==> src/rtl/hazard_pkg.sv <==
// Shared types and constants for the pipeline hazard controller.
package hazard_pkg;

    typedef enum logic {
        RUN     = 1'b0,
        FP_WAIT = 1'b1
    } state_t;

    localparam int         FP_LAT_DEFAULT = 4;
    localparam logic [3:0] REG_ZERO       = 4'd0;

endpackage : hazard_pkg

==> src/rtl/hazard_fp_timer.sv <==
// Floating-point latency down-counter: loaded on FP entry, flags its final count.
module hazard_fp_timer
    import hazard_pkg::*;
#(
    parameter int FP_LAT = FP_LAT_DEFAULT
) (
    input  logic clk,
    input  logic reset,
    input  logic load,
    input  logic en,
    output logic last
);

    localparam logic [3:0] LOAD_VAL = 4'(FP_LAT - 1);

    logic [3:0] fp_cnt;

    always_ff @(posedge clk) begin
        if (!reset) begin
            fp_cnt <= 4'd0;
        end else if (load) begin
            fp_cnt <= LOAD_VAL;
        end else if (en && fp_cnt != 4'd0) begin
            fp_cnt <= fp_cnt - 4'd1;
        end
    end

    // The entry cycle already counts as one stall, so the terminal count is 1, not 0.
    assign last = (fp_cnt == 4'd1);

endmodule : hazard_fp_timer

==> src/rtl/hazard_ctrl.sv <==
// Pipeline hazard controller: branch flush, multi-cycle FP stall and load-use bubble.
//   state   | meaning
//   RUN     | normal issue; branch / FP entry / load-use decided each cycle
//   FP_WAIT | FP op in EX; pipeline frozen until the latency timer expires
module hazard_ctrl
    import hazard_pkg::*;
#(
    parameter int FP_LAT = FP_LAT_DEFAULT
) (
    input  logic        clk,
    input  logic        reset,
    input  logic [3:0]  id_rs1,
    input  logic [3:0]  id_rs2,
    input  logic        id_use_rs2,
    input  logic        ex_mem_read,
    input  logic [3:0]  ex_rd,
    input  logic        ex_fpc,
    input  logic        branch_taken,
    output logic        pc_write,
    output logic        ifid_write,
    output logic        ifid_flush,
    output logic        idex_flush,
    output logic        fp_start,
    output logic        fp_busy,
    output logic        fp_done,
    output logic [15:0] stall_count
);

    state_t state, state_nxt;
    logic   timer_load;
    logic   timer_last;
    logic   load_use;

    assign load_use = ex_mem_read && (ex_rd != REG_ZERO) &&
                      ((ex_rd == id_rs1) || (id_use_rs2 && (ex_rd == id_rs2)));

    hazard_fp_timer #(.FP_LAT(FP_LAT)) u_fp_timer (
        .clk   (clk),
        .reset (reset),
        .load  (timer_load),
        .en    (state == FP_WAIT),
        .last  (timer_last)
    );

    always_ff @(posedge clk) begin
        if (!reset) begin
            state <= RUN;
        end else begin
            state <= state_nxt;
        end
    end

    always_comb begin
        state_nxt  = state;
        pc_write   = 1'b1;
        ifid_write = 1'b1;
        ifid_flush = 1'b0;
        idex_flush = 1'b0;
        fp_start   = 1'b0;
        fp_busy    = 1'b0;
        fp_done    = 1'b0;
        timer_load = 1'b0;

        if (!reset) begin
            state_nxt  = RUN;
            pc_write   = 1'b0;
            ifid_write = 1'b0;
            ifid_flush = 1'b1;
            idex_flush = 1'b1;
        end else begin
            case (state)
                RUN: begin
                    if (branch_taken) begin
                        ifid_flush = 1'b1;
                        idex_flush = 1'b1;
                    end else if (ex_fpc) begin
                        fp_start   = 1'b1;
                        pc_write   = 1'b0;
                        ifid_write = 1'b0;
                        idex_flush = 1'b1;
                        timer_load = 1'b1;
                        state_nxt  = FP_WAIT;
                    end else if (load_use) begin
                        pc_write   = 1'b0;
                        ifid_write = 1'b0;
                        idex_flush = 1'b1;
                    end
                end
                FP_WAIT: begin
                    pc_write   = 1'b0;
                    ifid_write = 1'b0;
                    idex_flush = 1'b1;
                    fp_busy    = 1'b1;
                    if (timer_last) begin
                        fp_done   = 1'b1;
                        state_nxt = RUN;
                    end
                end
                default: state_nxt = RUN;
            endcase
        end
    end

    always_ff @(posedge clk) begin
        if (!reset) begin
            stall_count <= 16'd0;
        end else if (!pc_write && stall_count != 16'hFFFF) begin
            stall_count <= stall_count + 16'd1;
        end
    end

endmodule : hazard_ctrl

==> config.mk <==
export PLATFORM = ihp-sg13g2
export DESIGN_NAME = hazard_ctrl
export DESIGN_NICKNAME = d
export VERILOG_FILES = /design/src/rtl/hazard_pkg.sv /design/src/rtl/hazard_fp_timer.sv /design/src/rtl/hazard_ctrl.sv
export SDC_FILE = /design/constraint.sdc
export NUM_CORES = 1
export LEC_CHECK = 0
export BUFFER_PORTS_ARGS = -buffer_cell sg13g2_buf_1
export CORE_UTILIZATION = 50
export CTS_BUF_LIST = sg13g2_buf_2 sg13g2_buf_4 sg13g2_buf_8
export DETAILED_ROUTE_END_ITERATION = 8
export HOLD_SLACK_MARGIN = 0.1
export PLACE_DENSITY = 0.87
export SYNTH_ARGS = -nofsm -noshare
export SYNTH_HDL_FRONTEND = slang
export SYNTH_SLANG_ARGS = --single-unit
==> constraint.sdc <==
create_clock -name clk -period 1.3 [get_ports clk]
set_input_delay 0.26 -clock clk [delete_from_list [all_inputs] [get_ports clk]]
set_output_delay 0.26 -clock clk [all_outputs]
set_load 0.005 [all_outputs]
-- Yosys cells after proc, flatten, opt, wreduce, memory -nomap -nowiden
Cells that the tools add are included.
- memories: 0
- bits in latches: 0
- memory bits (writable): 0
- word-level logic and storage cells: 49
- ROM bits: 0
- flip-flop bits (word level): 21
- divide/modulo/power cells: 0
- order comparisons: 0
- equal/unequal tests: 4
- multipliers: 0
- reduce and logical (&&, ||, !) cells: 11
- shifts and indexed selects: 0
- add/subtract/negate cells: 2
- mux-type cells: 26
- bitwise gates (word level): 2
- operators by type and width (cell ; number):
    1-bit 2-to-1 mux ; 21
    16-bit by 1-bit adder with 16-bit output, second input constant ; 1
    16-bit inequality test, second input constant ; 1
    4-bit equality test ; 2
    4-bit nonzero test ; 2
    1-bit case mux with 2 select lines ; 3
    1-bit logical AND ; 5
    4-bit by 1-bit equality test with 1-bit output, second input constant ; 1
    2-bit 2-to-1 mux ; 2
    4-bit by 1-bit subtractor with 4-bit output, second input constant ; 1
    1-bit NOT ; 2
    2-bit nonzero test ; 1
    2-bit OR reduction ; 1
    1-bit logical NOT ; 1
    1-bit logical OR ; 1

-- Depth between registers and ports, before layout
Gate-level depths: netlist of run 1.
- depth in word-level cells: 11
- depth in mapped cells: 8

-- By module
From an unflattened synthesis of run 1, not the netlist that was laid out.
- cell total of the unflattened synthesis: 160
- area, all modules: 2471.2 µm²
- by module, submodules not included (module ; area each (µm²) ; instances ; cells each ; sequential area each (µm²)):
    hazard_ctrl ; 2092.0 ; 1 ; 136 ; 832.8
    hazard_fp_timer ; 379.2 ; 1 ; 24 ; 196.0

-- Least setup slack after synthesis of run 1
No wires, ideal clock.
- path type: input -> output
- start point: input port ex_rd[2]
- end point: output port pc_write
- data arrival time: 1019 ps
- stages: 7
- path slack: 21 ps
- cell sequence: or4_1 -> a221oi_1 -> buf_1 -> buf_8 -> nor2_1 -> inv_1 -> buf_1
- longest elaborated chain between the ends: 9
- elaborated cells on any way between the ends: 12
- classes of those cells: 2 x eq/ne; 5 x mux; 5 x reduce/logical
- ends and longest elaborated chain (what ; line ; RTL):
    start, declared ; hazard_ctrl.sv:16 ; input logic [3:0] ex_rd,
    4-bit equality test ; hazard_ctrl.sv:35 ; ((ex_rd == id_rs1) || (id_use_rs2 && (ex_rd == id_rs2)));
    1-bit logical AND ; hazard_ctrl.sv:35 ;
    1-bit logical OR ; hazard_ctrl.sv:35 ;
    1-bit logical AND (*) ; hazard_ctrl.sv:34 ; assign load_use = ex_mem_read && (ex_rd != REG_ZERO) &&
    1-bit 2-to-1 mux (*) (3 in a row) ; n/a ;
    1-bit case mux with 2 select lines (*) ; n/a ;
    1-bit 2-to-1 mux (*) ; n/a ;
    end, declared ; hazard_ctrl.sv:19 ; output logic pc_write,
Mark *: on every way between the ends. The rest lies on a longest branch, timed or not.

-- Final worst setup path of run 1
- start point: input port ex_rd[2]
- end point: output port ifid_write
- longest elaborated chain between the ends: 9
- elaborated cells on any way between the ends: 12
- classes of those cells: 2 x eq/ne; 5 x mux; 5 x reduce/logical
- ends and longest elaborated chain (what ; line ; RTL):
    4-bit equality test ; hazard_ctrl.sv:35 ;
    1-bit logical AND ; hazard_ctrl.sv:35 ;
    1-bit logical OR ; hazard_ctrl.sv:35 ;
    1-bit logical AND (*) ; hazard_ctrl.sv:34 ;
    1-bit 2-to-1 mux (*) ; hazard_ctrl.sv:83 ; end else if (load_use) begin
    1-bit 2-to-1 mux (*) ; hazard_ctrl.sv:76 ; end else if (ex_fpc) begin
    1-bit 2-to-1 mux (*) ; hazard_ctrl.sv:73 ; if (branch_taken) begin
    1-bit case mux with 2 select lines (*) ; hazard_ctrl.sv:71 ; case (state)
    1-bit 2-to-1 mux (*) ; hazard_ctrl.sv:64 ; if (!reset) begin
    end, declared ; hazard_ctrl.sv:20 ; output logic ifid_write,
Marks and branches as above.

==> results.sh, run 1 <==
export IMPL_status="completed"
export IMPL_cts_tree="done"
export IMPL_floorplan_initialDensity_pct=51.7
export IMPL_dr_first_iter_drc_count=78
export IMPL_syn_area_per_cell_um2=15.6
export IMPL_p_per_cell_area_nw_per_um2=400
export IMPL_ctsHoldBuffers=0
export IMPL_max_slew_margin_rel_pct=91.1
export IMPL_pin_count_of_the_biggest_net_entering_global_routing=9
export IMPL_tapCellCount=0
export IMPL_count_of_different_cell_masters_after_synthesis=32
export IMPL_worst_hold_path_type="reg -> reg"
export IMPL_antenna_left=0
export IMPL_antenna_found_initial=0
export IMPL_timing_final_setup_violations=0
export IMPL_place_area_um2=3270
export IMPL_worst_endpoint_arrival_ns=1.03
export IMPL_layout_setup_ws_ns=0.00682
export IMPL_max_freq_mhz=773
export IMPL_p_r_area_growth_vs_syn_pct=28.3
export IMPL_post_place_ws_ns=-0.176
export IMPL_final_max_slew_viol_count=0
export IMPL_yosysSeqAreaShare_pct=38.0
export IMPL_cts_sinks=21
export IMPL_routed_wirelength_mm=5.46
export IMPL_die_h_um=109
export IMPL_layout_area_seq_um2=1030
export IMPL_mappedNetlistArea_um2=2710
export IMPL_boundaryPins=41
export IMPL_synthDominantAreaCellType="sg13g2_dfrbpq_1"
export IMPL_worst_setup_path_start_kind="primary input"
export IMPL_dp_hpwl_mm=4.32
export IMPL_detailroute_via_count=1411
export IMPL_rsz0062_at_grt="true"
export IMPL_fp_dieW_um=109
export IMPL_core_area_um2=5240
export IMPL_globalRouteOverflowTotal=0
export IMPL_power_leakage_nw=121
export IMPL_layout_commonest_cell="sg13g2_buf_1"
export IMPL_via_per_inst=5.25
export IMPL_multi_input_area_um2=1530
export IMPL_design_final_nets=286
export IMPL_post_synth_top_area_fraction_pct=38.0
export IMPL_fin_crit_sh_pct=99.5
export IMPL_tightestPinTransition_ns=0.223
export IMPL_vdd_ir_drop_max_uv=4140
export IMPL_ys_top_cells_by_area="sg13g2_dfrbpq_1 (38%), sg13g2_mux2_1 (9.4%), sg13g2_nor2_1 (5.9%)"
export IMPL_drcViolationCount=0
export IMPL_fillCellCount=289
export IMPL_synthCells=174
export IMPL_fanout_violations=0
export IMPL_grt_pass1_wl_mm=8.88
export IMPL_num_antenna_cells=0
export IMPL_maxCapViolations=0
export IMPL_clock_buffer_count_from_cts=5
export IMPL_yosys_synthesis_warning_count=1
export IMPL_setup_total_negative_slack_ns=0
export IMPL_synth_seq_cells=21
export IMPL_detailedRoute_firstPassIterationCount=4
export IMPL_skew_ns=0.00370
export IMPL_via_count_of_the_first_global_routing_pass=1475
export IMPL_synth_main_ff_cell="sg13g2_dfrbpq_1"
export IMPL_cts_htree_levels=2
export IMPL_grt_usage_pct=6.58
export IMPL_gpl_final_weighted_congestion=0.590
export IMPL_drive_gt1_share_pct=13.4
export IMPL_cell_area_after_layout_um2=3470
export IMPL_numPortBuffers=40
export IMPL_clockRootBuffer="sg13g2_buf_4"
export IMPL_cp_max_fo=3
export IMPL_die_area_um2=11800
export IMPL_cts_root_to_sink_buffers=2
export IMPL_worstSkewPairLatency_ns=0.19
export IMPL_layout_cells_most_common_list="sg13g2_buf_1 (64), sg13g2_nor2_1 (21), sg13g2_dfrbpq_1 (21), sg13g2_tiehi (21)"
export IMPL_detail_route_wl_per_cell_um=20.3
export IMPL_cp_required_ns=1.04
export IMPL_floorplan_rows=19
export IMPL_worst_setup_hold_path_clk_slew_ns=0.04
export IMPL_finalCriticalPeriod_ns=1.29
export IMPL_worst_setup_path_type="in -> out"
export IMPL_report_final_hold_viol_count=0
export IMPL_setup_worst_path_end_class="output port"
[where the power goes]
part,internal (mW),switching (mW)
Sequential,0.895,0.00647
Clock,0.149,0.144
Combinational,0.0876,0.109
Total,1.13,0.260
[synthesized netlist by cell type, types with 4 or more instances]
library cell      n
sg13g2_nor4_1     6
sg13g2_and2_1    14
sg13g2_buf_1      5
sg13g2_o21ai_1    7
sg13g2_nor2_1    22
sg13g2_dfrbpq_1  21
sg13g2_nand3_1    8
sg13g2_xor2_1     7
sg13g2_inv_1     10
sg13g2_nor3_2     4
sg13g2_nor3_1     5
sg13g2_mux2_1    14
sg13g2_nand2_1   13
sg13g2_nor4_2     7
[registers in the layout, indices dropped and copies added (netlist names)]
signal             flops
stall_count           16
state                  1
u_fp_timer.fp_cnt      4
[cell families after synthesis]
kind of cell | share of synthesized area (%)
AOI/OAI and AO/OA | 6.29
xor gates and xnor gates | 4.29
buffers and inverters | 6.83
DFF | 38.0
muxes | 9.38
other | 0.268
and+or+nand+nor | 35.0
[layout make-up]
| cell class | instances | area share [%] |
|---|---|---|
| Inverter | 10 | 1.62 |
| Multi-Input combinational cell | 132 | 44.1 |
| Clock inverter | 3 | 0.470 |
| Timing Repair Buffer | 77 | 17.8 |
| Tie cell | 21 | 4.39 |
| Sequential cell | 21 | 29.6 |
| Clock buffer | 5 | 2.09 |
[layer usage]
| layer | global-route usage [%] | vias to the layer above | wire, um |
|---|---|---|---|
| Metal2 | 18.3 | 594 | 3100 |
| Metal4 | 0 | 0 | 175 |
| Metal3 | 9.25 | 31 | 2190 |
| Metal1 | - | 786 | - |
| Metal5 | 0 | - | 0 |
[final timing paths]
path / from / to / slack, ns / cells after the start
worst max-delay path: ex_rd[2] / ifid_write / 0.007 / 8
worst min register to register: u_fp_timer.fp_cnt[3]$_SDFFE_PP0P_ / u_fp_timer.fp_cnt[3]$_SDFFE_PP0P_ / 0.30 / 2
worst min-delay path: u_fp_timer.fp_cnt[3]$_SDFFE_PP0P_ / u_fp_timer.fp_cnt[3]$_SDFFE_PP0P_ / 0.30 / 2
worst max register to register: state$_SDFF_PN0_ / stall_count[13]$_SDFFE_PN0P_ / 0.03 / 8
[critical path: stages]
cell,delay (ns)
sg13g2_buf_2,0.07
sg13g2_xnor2_1,0.09
sg13g2_and2_1,0.09
sg13g2_a221oi_1,0.22
sg13g2_buf_4,0.17
sg13g2_nor2_2,0.04
sg13g2_inv_2,0.03
sg13g2_buf_2,0.07
[repair_timing]
action,4_1_cts,5_1_grt
pin swaps,6,3
setup endpoints to repair,2,6
hold endpoints to repair,0,0
setup buffers,4,2
resized for setup,12,3
[stage by stage]
step | instances | hold WS (ns) | utilization (%) | power (mW)
finish | 269 | 0.296 | 66.3 | 1.39
global route | 269 | 0.310 | 66.3 | 1.45
CTS | 267 | 0.294 | 65.4 | 1.40
detailed placement | 257 | 0.280 | 62.4 | 1.09
global placement | 257 | 0.276 | 62.4 | 1.08
floorplan | 194 | 0.265 | - | 1.03
No activity file was read; power rests on OpenSTA's default activity.
==> run 2, diff against run 1 <==
--- a/config.mk
+++ b/config.mk
@@ -6,11 +6,12 @@
 export NUM_CORES = 1
 export LEC_CHECK = 0
 export BUFFER_PORTS_ARGS = -buffer_cell sg13g2_buf_1
-export CORE_UTILIZATION = 50
+export CORE_UTILIZATION = 49
 export CTS_BUF_LIST = sg13g2_buf_2 sg13g2_buf_4 sg13g2_buf_8
 export DETAILED_ROUTE_END_ITERATION = 8
 export HOLD_SLACK_MARGIN = 0.1
 export PLACE_DENSITY = 0.87
 export SYNTH_ARGS = -nofsm -noshare
 export SYNTH_HDL_FRONTEND = slang
+export SYNTH_HIERARCHICAL = 1
 export SYNTH_SLANG_ARGS = --single-unit
==> run 2 against run 1 <==
The run now ends with setup timing unresolved. Setup slack got worse by 0.23 ns. Cell count fell by 8.2%. Count of clock-buffer cells in the layout did not move. Sequential power barely moved. Fmax fell by 15%. Power rose by 2.4%. Global-route usage rose by 0.67 points. Largest cell class unchanged.
==> results.sh, run 2 <==
export IMPL_status="finished with violations"
export IMPL_failed_checks="setup timing"
export IMPL_layout_setup_ws_ns=-0.220
export IMPL_antenna_left=0
export IMPL_cts_sinks=21
export IMPL_floorplan_initialDensity_pct=51.5
export IMPL_max_freq_mhz=658
export IMPL_cts_tree="done"
export IMPL_num_antenna_cells=0
export IMPL_drive_gt1_share_pct=14.2
export IMPL_finalCriticalPeriod_ns=1.52
export IMPL_synth_area_mux_share_pct=7.34
export IMPL_final_max_slew_viol_count=0
export IMPL_core_area_um2=4800
export IMPL_placed_cells_incl_taps=231
export IMPL_synthCells=160
export IMPL_cpMostUsedCell="sg13g2_buf_8"
export IMPL_report_final_hold_viol_count=0
export IMPL_pin_count_of_the_biggest_net_entering_global_routing=9
export IMPL_mappedNetlistArea_um2=2470
export IMPL_globalRouteOverflowTotal=0
export IMPL_worst_setup_hold_path_clk_slew_ns=0.05
export IMPL_worst_endpoint_arrival_ns=1.26
export IMPL_synth_main_ff_cell="sg13g2_dfrbpq_1"
export IMPL_worst_setup_path_start_kind="primary input"
export IMPL_synth_compound_area_share_pct=7.05
export IMPL_yosys_area_share_xor_xnor_pct=5.29
export IMPL_r2r_start="stall_count[3]$_SDFFE_PN0P_"
export IMPL_ctsHoldBuffers=0
export IMPL_numPortBuffers=40
export IMPL_fanout_violations=0
export IMPL_cp_required_ns=1.04
export IMPL_top_regs="stall_count (16), u_fp_timer/fp_cnt (4), state (1)"
export IMPL_worst_setup_path_type="in -> out"
export IMPL_fp_dieW_um=106
export IMPL_grt_usage_pct=7.25
export IMPL_gpl_final_weighted_congestion=0.470
export IMPL_timing_final_setup_violations=17
export IMPL_routed_wirelength_mm=6.08
export IMPL_die_area_um2=11200
export IMPL_grt_pass1_wl_mm=8.74
export IMPL_syn_area_per_cell_um2=15.4
export IMPL_vdd_ir_drop_max_uv=5140
export IMPL_cts_htree_levels=2
export IMPL_post_synth_top_area_fraction_pct=41.6
export IMPL_setup_worst_path_end_class="output port"
export IMPL_maxCapViolations=0
export IMPL_tapCellCount=0
export IMPL_post_place_ws_ns=-0.250
export IMPL_drcViolationCount=0
export IMPL_clock_buffer_count_from_cts=5
export IMPL_worstSkewPairLatency_ns=0.20
export IMPL_crit_slowest_cell="sg13g2_a221oi_1"
export IMPL_largest_family_of_logic_cells_by_synthesized_area="simple AND/OR/NAND/NOR gates"
export IMPL_worstHoldStart="reset"
export IMPL_detailroute_via_count=1468
export IMPL_critical_path_max_stage_delay_ns=0.22
export IMPL_antenna_found_initial=0
export IMPL_dr_first_iter_drc_count=179
export IMPL_tightestPinTransition_ns=0.221
export IMPL_p_r_area_growth_vs_syn_pct=38.8
export IMPL_cts_root_to_sink_buffers=2
export IMPL_number_of_flip_flops_in_the_largest_register=16
export IMPL_worstReg2RegEnd="stall_count[3]$_SDFFE_PN0P_"
export IMPL_boundaryPins=41
export IMPL_skew_ns=0.0118
export IMPL_dp_hpwl_mm=3.81
export IMPL_fin_crit_sh_pct=117
export IMPL_via_count_of_the_first_global_routing_pass=1319
export IMPL_layout_cells_most_common_list="sg13g2_buf_1 (52), sg13g2_dfrbpq_1 (21), sg13g2_tiehi (21), sg13g2_nor2_1 (20), sg13g2_and2_1 (15)"
export IMPL_synth_top_cells_by_count="sg13g2_dfrbpq_1 (21), sg13g2_nor2_1 (21), sg13g2_and2_1 (16)"
export IMPL_ys_top_cells_by_area="sg13g2_dfrbpq_1 (42%), sg13g2_mux2_1 (7.3%), sg13g2_nor2_1 (6.2%)"
export IMPL_worst_hold_path_num_cells=3
export IMPL_detail_route_wl_per_cell_um=24.6
export IMPL_largest_register="stall_count"
export IMPL_yosys_synthesis_warning_count=4
export IMPL_critical_path_top_delay_family="buffers and inverters"
export IMPL_clockRootBuffer="sg13g2_buf_4"
export IMPL_synthDominantAreaCellType="sg13g2_dfrbpq_1"
export IMPL_detailedRoute_firstPassIterationCount=4
export IMPL_floorplan_rows=18
export IMPL_cp_max_fo=3
export IMPL_power_leakage_nw=111
export IMPL_via_per_inst=5.94
export IMPL_synth_seq_cells=21
export IMPL_fillCellCount=212
export IMPL_die_h_um=106
export IMPL_count_of_different_cell_masters_after_synthesis=33
export IMPL_final_cells=247
export IMPL_worst_path_buf_inv=5
export IMPL_worst_hold_path_type="in -> reg"
export IMPL_critPathLaunch="ex_rd[0]"
export IMPL_final_hold_worst_slack_ns=0.310
export IMPL_length_in_cells_of_the_worst_reg_to_reg_path=7
export IMPL_synth_simple_area_share_pct=31.8
export IMPL_layout_commonest_cell="sg13g2_buf_1"
export IMPL_timing_critical_path_cells="buf_8 > nor4_2 > buf_2 > nor2_2 > a221oi_1 > o21ai_1 > buf_4 > inv_4 > buf_8"
export IMPL_max_slew_margin_rel_pct=91.2
export IMPL_rsz0062_at_grt="true"
export IMPL_cp_depth=9
export IMPL_yosysSeqAreaShare_pct=41.6
export IMPL_hold_end="u_fp_timer/fp_cnt[0]$_SDFFE_PN0P_"
export IMPL_worst_r2r_setup_slack_ns=0.08
export IMPL_p_per_cell_area_nw_per_um2=415
export IMPL_design_final_nets=264
[run 2: changes by cell type in the layout (fill, tap and decap cells not counted), moves of 4 or more]
cell	delta
sg13g2_nor4_2	-7
sg13g2_a21oi_1	+8
sg13g2_nor3_2	-4
sg13g2_nand4_1	+5
sg13g2_buf_8	+4
sg13g2_buf_16	+5
sg13g2_mux2_1	-4
sg13g2_nand2_1	-10
sg13g2_buf_1	-12
sg13g2_buf_2	-8
[run 2: cell families (layout without fill, tap and decap cells)]
logic type      Yosys count  in the layout
compound gates           18             18
xor+xnor                  9              9
buf+inv                  16             84
flops                    21             21
mux                      10             10
other cells               2             21
simple gates             84             84
[run 2: per-layer routing]
| layer | share of wire [%] | up-vias | global-route usage [%] | wire, um |
|---|---|---|---|---|
| Metal5 | 0 | - | 0 | 0 |
| Metal2 | 55 | 668 | 21.2 | 3330 |
| Metal4 | 12 | 0 | 0.351 | 712 |
| Metal3 | 34 | 83 | 9.10 | 2040 |
| Metal1 | - | 717 | - | - |
[run 2: how the worst max path moves through the flow]
stage,endpoint
4_1_cts,pc_write
6_report,ifid_write
3_3_place_gp,stall_count[12]$_SDFFE_PN0P_
3_5_place_dp,stall_count[12]$_SDFFE_PN0P_
2_1_floorplan,pc_write
5_1_grt,ifid_write
[run 2: where the power goes]
group	switching (mW)	internal (mW)	total [mW]
Combinational	0.0979	0.116	0.214
Sequential	0.00752	0.891	0.899
Clock	0.163	0.149	0.312
[run 2: area by class of cell]
| type | count | area [um2] | share of cell area, % |
|---|---|---|---|
| multi-input combinational | 121 | 1320 | 38.5 |
| sequential | 21 | 1030 | 30.0 |
| timing repair buffer | 66 | 778 | 22.7 |
| tie | 21 | 152 | 4.44 |
| clock buffer | 5 | 72.6 | 2.12 |
| inverter | 10 | 61.7 | 1.80 |
| clock inverter | 3 | 16.3 | 0.476 |
[run 2: tightest hold or removal path, stage by stage]
cell	delay [ns]
sg13g2_buf_1	0.12
sg13g2_inv_1	0.07
sg13g2_a21oi_1	0.04
[run 2: repair_timing]
item                       CTS  global route
setup buffers                6             5
pin swaps                   10             4
gates cloned                 0             0
setup endpoints to repair   13            19
gates resized for setup     20            18
[run 2: metrics by stage]
stage	util, %	TNS [ns]	power, mW	instance area (um2)
after CTS	67.5	-0.298	1.38	3240
after detailed placement	61.6	-3.17	1.05	2960
after global placement	61.6	-2.86	1.04	2960
after floorplan	-	-0.0398	1.00	2630
final	71.4	-2.27	1.42	3430
after global routing	71.4	-3.79	1.47	3430
==> run 3, diff against run 2 <==
--- a/config.mk
+++ b/config.mk
@@ -6,11 +6,11 @@
 export NUM_CORES = 1
 export LEC_CHECK = 0
 export BUFFER_PORTS_ARGS = -buffer_cell sg13g2_buf_1
-export CORE_UTILIZATION = 49
+export CORE_UTILIZATION = 30
 export CTS_BUF_LIST = sg13g2_buf_2 sg13g2_buf_4 sg13g2_buf_8
 export DETAILED_ROUTE_END_ITERATION = 8
 export HOLD_SLACK_MARGIN = 0.1
-export PLACE_DENSITY = 0.87
+export PLACE_DENSITY = 0.61
 export SYNTH_ARGS = -nofsm -noshare
 export SYNTH_HDL_FRONTEND = slang
 export SYNTH_HIERARCHICAL = 1
==> run 3 against run 2 <==
The run still ends with setup timing unresolved. Global-route usage shrank 2.7 points. Clock skew shrank 0.0059 ns. Die area is 41% higher. Count of clock-buffer cells in the layout unchanged. First-iteration DRC count fell by 88%. Clock power is 2% lower. Wire length down 17%. Non-clock buffer count rose by 4. Combinational power is 16% lower. Critical endpoint is now pc_write. Largest power group unchanged.
==> results.sh, run 3 (same netlist as run 2, synthesis figures left out) <==
export IMPL_final_max_slew_viol_count=0
export IMPL_worst_hold_path_type="reg -> reg"
export IMPL_cell_area_after_layout_um2=3320
export IMPL_cp_max_fo=2
export IMPL_fin_crit_sh_pct=106
export IMPL_grt_usage_pct=4.57
export IMPL_worst_setup_path_start_kind="primary input"
export IMPL_cp_required_ns=1.04
export IMPL_skew_ns=0.00590
export IMPL_setup_worst_path_end_class="output port"
export IMPL_finalCriticalPeriod_ns=1.37
export IMPL_drcViolationCount=0
export IMPL_worst_hold_path_num_cells=2
export IMPL_die_area_um2=15800
export IMPL_max_slew_margin_rel_pct=92.9
export IMPL_timing_final_setup_violations=9
export IMPL_rsz0062_at_grt="true"
export IMPL_p_r_area_growth_vs_syn_pct=34.4
export IMPL_antenna_found_initial=0
export IMPL_max_freq_mhz=729
export IMPL_via_count_of_the_first_global_routing_pass=1347
export IMPL_ctsHoldBuffers=0
export IMPL_cts_root_to_sink_buffers=2
export IMPL_cts_htree_levels=2
export IMPL_layout_commonest_cell="sg13g2_buf_1"
export IMPL_routed_wirelength_mm=5.07
export IMPL_worstSkewPairLatency_ns=0.19
export IMPL_final_cells=251
export IMPL_floorplan_initialDensity_pct=31.5
export IMPL_antenna_left=0
export IMPL_top_regs="stall_count (16), u_fp_timer/fp_cnt (4), state (1)"
export IMPL_pin_count_of_the_biggest_net_entering_global_routing=9
export IMPL_layout_cells_most_common_list="sg13g2_buf_1 (59), sg13g2_nor2_1 (21), sg13g2_dfrbpq_1 (21), sg13g2_tiehi (21), sg13g2_and2_1 (16)"
export IMPL_fp_dieW_um=126
export IMPL_cts_tree="done"
export IMPL_final_hold_worst_slack_ns=0.314
export IMPL_report_final_hold_viol_count=0
export IMPL_timing_critical_path_cells="buf_2 > xor2_1 > nor4_2 > a221oi_1 > o21ai_1 > buf_2 > inv_4 > buf_8"
export IMPL_largest_register="stall_count"
export IMPL_core_area_um2=7850
export IMPL_numPortBuffers=40
export IMPL_dp_hpwl_mm=3.96
export IMPL_maxCapViolations=0
export IMPL_fanout_violations=0
export IMPL_failed_checks="setup timing"
export IMPL_worst_endpoint_arrival_ns=1.11
export IMPL_detailedRoute_firstPassIterationCount=3
export IMPL_total_power_mw=1.39
export IMPL_tapCellCount=0
export IMPL_clock_buffer_count_from_cts=5
export IMPL_detail_route_wl_per_cell_um=20.2
export IMPL_num_antenna_cells=0
export IMPL_critical_path_max_stage_delay_ns=0.17
export IMPL_floorplan_rows=23
export IMPL_boundaryPins=41
export IMPL_dr_first_iter_drc_count=22
export IMPL_worst_setup_hold_path_clk_slew_ns=0.05
export IMPL_length_in_cells_of_the_worst_reg_to_reg_path=6
export IMPL_cts_sinks=21
export IMPL_layout_setup_ws_ns=-0.0720
export IMPL_crit_slowest_cell="sg13g2_nor4_2"
export IMPL_vdd_ir_drop_max_uv=5170
export IMPL_grt_pass1_wl_mm=8.02
export IMPL_via_per_inst=4.96
export IMPL_design_final_nets=268
export IMPL_p_per_cell_area_nw_per_um2=417
export IMPL_clockRootBuffer="sg13g2_buf_4"
export IMPL_tightestPinTransition_ns=0.178
export IMPL_power_leakage_nw=295
export IMPL_placed_cells_incl_taps=233
export IMPL_status="finished with violations"
export IMPL_number_of_flip_flops_in_the_largest_register=16
export IMPL_gpl_final_weighted_congestion=0.589
export IMPL_worst_setup_path_type="in -> out"
export IMPL_place_area_um2=2960
export IMPL_detailroute_via_count=1246
export IMPL_cpMostUsedCell="sg13g2_buf_2"
export IMPL_drive_gt1_share_pct=10.8
export IMPL_die_h_um=126
export IMPL_globalRouteOverflowTotal=0
==> run 3: cell types whose count changed in the layout (fill, tap and decap cells not counted), sizes merged <==
cell,change
buf,+4
==> run 3: power breakdown <==
part	total [mW]	internal (mW)	switching, mW
Clock	0.307	0.149	0.158
Sequential	0.899	0.891	0.00721
Combinational	0.180	0.0943	0.0854
==> run 3: path summary, 6_finish.rpt <==
path                                from                      endpoint  slack, ns
min reg2reg  stall_count[9]$_SDFFE_PN0P_   stall_count[9]$_SDFFE_PN0P_       0.31
max reg2reg  stall_count[3]$_SDFFE_PN0P_  stall_count[12]$_SDFFE_PN0P_       0.08
max                            id_rs1[3]                      pc_write      -0.07
min          stall_count[9]$_SDFFE_PN0P_   stall_count[9]$_SDFFE_PN0P_       0.31
==> run 3: cell type report <==
| type | instances | area, um2 |
|---|---|---|
| Multi-Input combinational cell | 121 | 1300 |
| Inverter | 10 | 61.7 |
| Tie cell | 21 | 152 |
| Fill cell | 507 | 4520 |
| Timing Repair Buffer | 70 | 688 |
| Clock inverter | 3 | 16.3 |
| Clock buffer | 5 | 72.6 |
| Sequential cell | 21 | 1030 |
==> run 3: stage by stage <==
stage	setup WS, ns	TNS (ns)	utilization [%]
floorplan	-0.0142	-0.0398	-
global placement	-0.204	-2.41	37.8
detailed placement	-0.220	-2.78	37.8
CTS	-0.0569	-0.273	41.4
global route	-0.143	-1.38	42.3
finish	-0.0720	-0.495	42.3
==> run 3: metal layers <==
| layer | track usage (%) | vias to the layer above | wire length (um) |
|---|---|---|---|
| Metal5 | 0 | - | 0 |
| Metal4 | 0 | 0 | 15 |
| Metal3 | 7.41 | 8 | 2210 |
| Metal2 | 11.3 | 514 | 2850 |
| Metal1 | - | 724 | - |
==> run 3: what timing repair did <==
item / 4_1_cts / 5_1_grt
pin swaps: 8 / 11
setup buffers: 12 / 3
gates cloned: 0 / 0
resized for setup: 14 / 9
setup endpoints to repair: 5 / 17
==> run 3: worst max-delay path, delay by kind of cell <==
family	cells	cell delay, ns
xor+xnor	1	0.10
simple gates	1	0.17
buf+inv	4	0.30
compound gates	2	0.29
